===== src/rtl/pipe_stage_reg.sv =====
// pipe_stage_reg
//   Handshaked pipeline-stage register carrying a DATA_W payload and a CTRL_W
//   control field between core pipeline stages (IF/ID, ID/EX, EX/MEM, MEM/WB).
//   A flush turns the stage into a bubble by zeroing the control bits. When an
//   entry empties, its control bits are also zeroed, so out_ctrl is 0 whenever
//   out_valid is 0.
//
//   Build option: define PIPE_STAGE_SKID_EN to add a skid register and a
//   3-state FSM. In that build in_ready comes straight from a flop, so there
//   is no combinational path from out_ready to in_ready. Without the macro the
//   stage is a single register, and in_ready = !out_valid | out_ready.
//
// Parameters
//   DATA_W      payload width (>=1)
//   CTRL_W      control-bit width (>=1)
//   CLEAR_DATA  1: payload registers are zeroed on flush and when an entry
//               empties. 0: the payload keeps its stale value.
// Ports
//   clk        rising-edge clock
//   reset_n    asynchronous active-low reset
//   in_valid   upstream beat present
//   in_ready   stage accepts a beat this cycle
//   in_data    upstream payload
//   in_ctrl    upstream control bits
//   flush      synchronous squash of held and incoming beats
//   out_valid  downstream beat present
//   out_ready  downstream accepts
//   out_data   held payload
//   out_ctrl   held control bits (0 when out_valid=0)
//   stall_cnt  saturating count of cycles with out_valid & !out_ready
module pipe_stage_reg #(
  parameter int DATA_W     = 64,
  parameter int CTRL_W     = 4,
  parameter int CLEAR_DATA = 0
) (
  input  logic              clk,
  input  logic              reset_n,
  input  logic              in_valid,
  output logic              in_ready,
  input  logic [DATA_W-1:0] in_data,
  input  logic [CTRL_W-1:0] in_ctrl,
  input  logic              flush,
  output logic              out_valid,
  input  logic              out_ready,
  output logic [DATA_W-1:0] out_data,
  output logic [CTRL_W-1:0] out_ctrl,
  output logic [15:0]       stall_cnt
);

  logic              in_fire;
  logic              out_fire;
  logic [DATA_W-1:0] data_p0;
  logic [CTRL_W-1:0] ctrl_p0;

  // Payload value an entry takes when it empties or is flushed.
  function automatic logic [DATA_W-1:0] empty_data(input logic [DATA_W-1:0] d);
    return (CLEAR_DATA != 0) ? '0 : d;
  endfunction

  // Increment that sticks at all-ones instead of wrapping.
  function automatic logic [15:0] sat_inc16(input logic [15:0] c);
    return (c == 16'hFFFF) ? c : c + 16'd1;
  endfunction

  assign out_fire = out_valid & out_ready;
  assign out_data = data_p0;
  assign out_ctrl = ctrl_p0;

`ifdef PIPE_STAGE_SKID_EN
  typedef enum logic [1:0] {S_EMPTY, S_ONE, S_TWO} state_t;

  state_t            state, state_nxt;
  logic              in_ready_q;
  logic [DATA_W-1:0] data_p1;
  logic [CTRL_W-1:0] ctrl_p1;

  assign in_ready  = in_ready_q;
  assign out_valid = (state != S_EMPTY);
  assign in_fire   = in_valid & in_ready_q;

  always_comb begin
    state_nxt = state;
    if (flush) begin
      state_nxt = S_EMPTY;
    end else begin
      case (state)
        S_EMPTY: if (in_fire) state_nxt = S_ONE;
        S_ONE: begin
          if (in_fire && !out_fire)      state_nxt = S_TWO;
          else if (!in_fire && out_fire) state_nxt = S_EMPTY;
        end
        S_TWO:   if (out_fire) state_nxt = S_ONE;
        default: state_nxt = S_EMPTY;
      endcase
    end
  end

  // in_ready is the registered form of (next state != TWO).
  always_ff @(posedge clk or negedge reset_n) begin
    if (!reset_n) begin
      state      <= S_EMPTY;
      in_ready_q <= 1'b1;
    end else begin
      state      <= state_nxt;
      in_ready_q <= (state_nxt != S_TWO);
    end
  end

  // Stage boundary: main entry (p0) drives out_*, skid entry (p1) backs it.
  always_ff @(posedge clk or negedge reset_n) begin
    if (!reset_n) begin
      data_p0 <= '0;
      ctrl_p0 <= '0;
      data_p1 <= '0;
      ctrl_p1 <= '0;
    end else if (flush) begin
      data_p0 <= empty_data(data_p0);
      ctrl_p0 <= '0;
      data_p1 <= empty_data(data_p1);
      ctrl_p1 <= '0;
    end else begin
      case (state)
        S_EMPTY: begin
          if (in_fire) begin
            data_p0 <= in_data;
            ctrl_p0 <= in_ctrl;
          end
        end
        S_ONE: begin
          if (in_fire && out_fire) begin
            data_p0 <= in_data;
            ctrl_p0 <= in_ctrl;
          end else if (in_fire) begin
            data_p1 <= in_data;
            ctrl_p1 <= in_ctrl;
          end else if (out_fire) begin
            data_p0 <= empty_data(data_p0);
            ctrl_p0 <= '0;
          end
        end
        S_TWO: begin
          if (out_fire) begin
            data_p0 <= data_p1;
            ctrl_p0 <= ctrl_p1;
            data_p1 <= empty_data(data_p1);
            ctrl_p1 <= '0;
          end
        end
        default: ;
      endcase
    end
  end
`else
  logic vld_p0;

  assign out_valid = vld_p0;
  assign in_ready  = !vld_p0 | out_ready;
  assign in_fire   = in_valid & in_ready;

  // Stage boundary: single register (p0) drives out_*.
  always_ff @(posedge clk or negedge reset_n) begin
    if (!reset_n) begin
      vld_p0  <= 1'b0;
      data_p0 <= '0;
      ctrl_p0 <= '0;
    end else if (flush) begin
      vld_p0  <= 1'b0;
      data_p0 <= empty_data(data_p0);
      ctrl_p0 <= '0;
    end else if (in_fire) begin
      vld_p0  <= 1'b1;
      data_p0 <= in_data;
      ctrl_p0 <= in_ctrl;
    end else if (out_fire) begin
      vld_p0  <= 1'b0;
      data_p0 <= empty_data(data_p0);
      ctrl_p0 <= '0;
    end
  end
`endif

  // Flush does not touch the stall counter; only reset clears it.
  always_ff @(posedge clk or negedge reset_n) begin
    if (!reset_n) begin
      stall_cnt <= 16'd0;
    end else if (out_valid && !out_ready) begin
      stall_cnt <= sat_inc16(stall_cnt);
    end
  end

endmodule

===== config.mk =====
export PLATFORM = ihp-sg13g2
export DESIGN_NAME = pipe_stage_reg
export DESIGN_NICKNAME = d
export VERILOG_FILES = /design/src/rtl/pipe_stage_reg.sv
export SDC_FILE = /design/constraint.sdc
export NUM_CORES = 1
export LEC_CHECK = 0
export BUFFER_PORTS_ARGS = -buffer_cell sg13g2_buf_2
export CAP_MARGIN = 20
export CORE_ASPECT_RATIO = 0.8
export CORE_UTILIZATION = 30
export DETAILED_ROUTE_END_ITERATION = 8
export PLACE_DENSITY_LB_ADDON = 0.12
export SYNTH_ARGS = -nofsm -noshare
export SYNTH_HDL_FRONTEND = slang
export SYNTH_SLANG_ARGS = --single-unit

===== constraint.sdc =====
create_clock -name clk -period 1 [get_ports clk]
set_clock_uncertainty 0.05 [all_clocks]
set_input_delay 0.2 -clock clk [delete_from_list [all_inputs] [get_ports clk]]
set_output_delay 0.2 -clock clk [all_outputs]
set_load 0.005 [all_outputs]

[Word level (Yosys, flattened, before mapping)]
Index checks and enable logic that the tools add are counted.
Operators by class
  bitwise logic cells: 5
  reductions and logical operators: 6
  add/subtract/negate cells: 1
  multiplexer cells: 6
  equal/unequal tests: 1
Operators by type and width (number)
  adder 16 x 1 -> 16 bit (second input constant): 1
  equality test 16 bit (second input constant): 1
  two-way mux 4 bit: 3
  AND reduction 2 bit: 2
  two-way mux 1 bit: 3
  nonzero test 3 bit: 1
  AND 1 bit: 2
  zero test 1 bit: 2
  inverter 1 bit: 2
  logical AND 1 bit: 1
  OR 1 bit: 1
Storage, ports and cells
  bits of input ports: 73
  bits in registers: 85
  output and inout port bits: 86
  logic and storage cells: 23

[Logic depth before layout (Yosys ltp)]
  depth after elaboration: 5
  gate-level depth with buffers: 6

[Least setup slack after synthesis]
Ideal clock, no wire load.
  kind: register to register
  start point: register vld_p0, in the netlist out_valid
  end point: register data_p0[0], in the netlist out_data[0]
  slack: -76 ps
  required time: 828 ps
  clock period less this slack: 1076 ps
  cell stages (with the launch flop): 7
  arrival: 904 ps
  path through: dfrbpq_1 inv_1 nor2_2 nor3_1 buf_2 buf_2 mux2_1
Between the ends
  cells in the longest elaborated chain, start to end: 4
RTL lines
  start: declaration: line 154  | logic vld_p0;
  start signal: assignment: line 163  | vld_p0 <= 1'b0;
  start signal: assignment: line 167  | vld_p0 <= 1'b0;
  start signal: assignment: line 171  | vld_p0 <= 1'b1;
  zero test 1 bit: line 157  | assign in_ready = !vld_p0 | out_ready;
  OR 1 bit: line 157
  AND 1 bit: line 158  | assign in_fire = in_valid & in_ready;
  AND reduction 2 bit (no source line)
  end signal: assignment: line 168  | data_p0 <= empty_data(data_p0);
  end signal: assignment: line 172  | data_p0 <= in_data;
  end signal: assignment: line 176  | data_p0 <= empty_data(data_p0);
  end: declaration: line 52  | logic [DATA_W-1:0] data_p0;
No other way between the ends.
A chain may end at the register's enable or synchronous reset.

[Worst setup path in the final report]
  start point: register vld_p0, in the netlist out_valid
  end point: output in_ready
Between the ends
  cells in the longest elaborated chain, start to end: 2
RTL lines
  zero test 1 bit: line 157
  OR 1 bit: line 157
  end: declaration: line 39  | output logic in_ready,
No other way between the ends.

==> reports/results.env <==
RUN_STATUS='finished with violations'
FAILED_CHECKS='max-fanout violations, negative setup slack'
H_TREE_LEVELS=4
FINAL_PERIOD_MINUS_WORST_SETUP_SLACK_NS=1.05
SYNTH.CELL_AREA_SQ_MM=0.00623
SYNTH.NET_COUNT=314
DRT_PASS1_ITERATIONS=4
POST_SYNTH_MAIN_AREA_CONTRIBUTORS='dfrbpq_1, mux2_1, xnor2_1'
TOTAL_POWER_mW=10.4
GR-USAGE-ALL-LAYERS_PCT=6.13
FIRST_GLOBAL_VIAS=3064
NNETSFINAL=568
POSTSYNTHCELLCOUNT=241
CLOCKBUFFERDEPTH=2
MAX_FREQ_GHz=0.955
CP_STARTPOINT_KIND='flip-flop'
SLEW_VIOLATIONS=0
SYNTH_SEQ_AREA_SHARE_PCT=66.9
POWER_LEAKAGE_nW=734
FINAL_COMMON_CELL='buf_2'
ROUTED-VIA-COUNT=2632
NUMPLACEDINSTANCES=461
POWER.SHARE.CLOCK_PCT=34.5
NUMBER_OF_STORAGE_ELEMENTS_IN_THE_SYNTHESIS_NETLIST=85
CRIT_REQUIRED_NS=0.75
FLOORPLAN.TAPCELLS=0
ANTENNA-DIODE-COUNT=0
YOSYS.AREA.TOP_TYPE_SHARE_PCT=66.9
PLACEMENTROWS=33
CORE_REGION_AREA_SQ_MM=0.0201
POWER_PER_CELL_AREA_mW_PER_MM2=1070
SWITCHINGPOWER_mW=1.81
DIE_H_UM=164
FLOORPLAN.DIE_AREA_SQ_MM=0.0321
POST_ROUTE_CELLS_DRIVE_ABOVE_1_SHARE_PCT=46.5
PLACE.DETAILED.HPWL_MM=11.1
CRIT_FANOUT=3
CTS_SINKS=85
SLEW_HEADROOM_PCT=90.7
PIN_COUNT_OF_THE_BIGGEST_NET_ENTERING_GLOBAL_ROUTING=17
TIMING_WORST_SLEW_PIN_VALUE_NS=0.234
P_SEQ_SHARE_PCT=52.3
POWER.INTERNAL_mW=8.57
YOSYS.CELL_TYPES.COUNT=23
PINS_OVER_THEIR_FANOUT_LIMIT=1
YS_WARN_COUNT=1
HP-CLASS='in -> reg'
P_SW_SHARE_PCT=17.5
VIA_PER_INST=5.18
START_UTIL_PCT=31.0
PRE_CTS_WORST_SETUP_SLACK_NS=-0.131
AVGROUTEDWIREPERCELL_UM=28.0
FINAL_ANTENNA_NET_COUNT=0
CTS-BUFFERS-INSERTED=17
DIE_W_UM=196
PEAKVDDDROP_mV=14.1
ANTENNA_FOUND_INITIAL=0
SYN_AVG_CELL_AREA_SQ_UM=25.8
TIMING.FINAL.HOLD_VIOLATIONS=0
CTS_TREE='built'
WORSTSKEWPAIRLATENCY_NS=0.29
CLK_ROOT_BUFFER_CELL='buf_8'
SYNTH_TOP_CELL_BY_AREA='dfrbpq_1'
GLOBALROUTE.TOTALOVERFLOW=0
FIRST_ITER_VIOLATIONS=95
LAYOUT.CELLS.MOST_COMMON_LIST='buf_2, dfrbpq_1, mux2_1'
FINALWORSTSETUPSLACK_NS=-0.0471
MIN_PERIOD_OVER_PERIOD_PCT=105
CLKTRANSATPATHREGS_NS=0.03
GRT_PASS1_WL_MM=21.7
RSZ0062_AT_GRT='yes'
DRCVIOLATIONCOUNT=0
PATH_CLASS='reg -> out'
SHARE_COMB_OF_TOTAL_POWER_PCT=13.2
SETUP_VIOL=19
MAX_CAP_VIOL_COUNT=0
CTS.HOLD.BUFFERS_ADDED=0
WORST_HOLD_SLACK_NS=0.0442
NUMPORTBUFFERS=158
ARRIVAL_NS=0.80
AREA_DELTA_SYNTH_FINAL_PCT=55.2
DRT_WL_TOTAL_MM=14.2
GPL.FINAL_WEIGHTED_CONGESTION=0.561
DESIGN.PORTCOUNT=159
FINISH.CELL_COUNT_WITHOUT_FILLERS=508
CP-END-KIND='output pin'
-- final cells by class --
cell class,count,area (sq um)
fill,1155,10400
sequential,85,4170
timing repair buffer,242,2570
multi-input combinational,142,2040
clock buffer,21,778
clock inverter,11,59.9
inverter,7,52.6
-- power by group through the flow --
stage	Clock, mW	Combinational [mW]	Sequential [mW]
2_1_floorplan	0	0.435	5.49
3_3_place_gp	0	1.30	5.47
3_5_place_dp	0	1.30	5.47
4_1_cts	3.66	1.34	5.44
5_1_grt	3.79	1.50	5.48
6_report	3.58	1.37	5.43
-- stage by stage --
stage | TNS, ns | util, % | instance area, sq um
finish | -0.186 | 48.2 | 9670
floorplan | -0.0669 | - | 6330
CTS | -1.32 | 47.0 | 9430
global route | -2.55 | 48.2 | 9670
global placement | -5.79 | 42.1 | 8440
detailed placement | -6.36 | 42.1 | 8440
-- sequential cells by signal, indices dropped and copies added (netlist names) --
name and flops:
out_valid 1, stall_cnt 16, out_ctrl 4, out_data 64
-- what timing repair did --
action	CTS	global route
resized for setup	14	32
setup buffers	10	9
setup endpoints to repair	70	88
pin swaps	12	11
-- per-layer routing --
layer,up-vias,global-route usage [%],wire [um]
Metal4,0,0,6
Metal5,-,0,0
Metal1,1448,-,-
Metal3,2,10.8,6860
Metal2,1182,14.0,7380
-- synthesized netlist by cell type --
| cell type | instances |
|---|---|
| nand3b_1 | 2 |
| a21oi_1 | 9 |
| nor2_2 | 1 |
| buf_2 | 7 |
| or3_1 | 1 |
| xnor2_1 | 6 |
| nand4_1 | 3 |
| a22oi_1 | 4 |
| nor3_1 | 2 |
| dfrbpq_1 | 85 |
| and2_1 | 7 |
| inv_1 | 7 |
| nor3_2 | 1 |
| mux2_1 | 68 |
| nor2_1 | 5 |
| nand2_1 | 8 |
| xor2_1 | 1 |
| nor2b_1 | 5 |
| nand2b_1 | 1 |
| nand3_1 | 6 |
| and4_1 | 1 |
| o21ai_1 | 9 |
| nor4_1 | 2 |
-- logic make-up (layout without fill, tap and decap cells) --
group,after synthesis,count (layout),share of synthesized area [%]
simple gates,45,45,6.73
buf+inv,14,281,1.63
compound gates,22,22,3.32
xor+xnor,7,7,1.63
flops,85,85,66.9
mux,68,68,19.8
-- critical path: stages (launching register included) --
cell,delay (ns)
dfrbpq_2,0.20
inv_2,0.04
nor2_2,0.08
buf_8,0.10
inv_8,0.02
buf_8,0.06
-- path summary, 6_finish.rpt --
path | start | slack, ns | cells after the start | end
min in group asynchronous | reset_n | 0.21 | 2 | stall_cnt[6]$_DFFE_PN0P_
hold reg to reg | out_data[35]$_DFFE_PN0P_ | 0.26 | 1 | out_data[35]$_DFFE_PN0P_
hold / removal | in_data[35] | 0.04 | 2 | out_data[35]$_DFFE_PN0P_
setup reg to reg | stall_cnt[10]$_DFFE_PN0P_ | -0.02 | 5 | stall_cnt[9]$_DFFE_PN0P_
setup / recovery | out_valid$_DFFE_PN0P_ | -0.05 | 5 | in_ready
max in group asynchronous | reset_n | 0.47 | 2 | out_data[53]$_DFFE_PN0P_
Note: power is estimated with default switching activity, not from simulation.
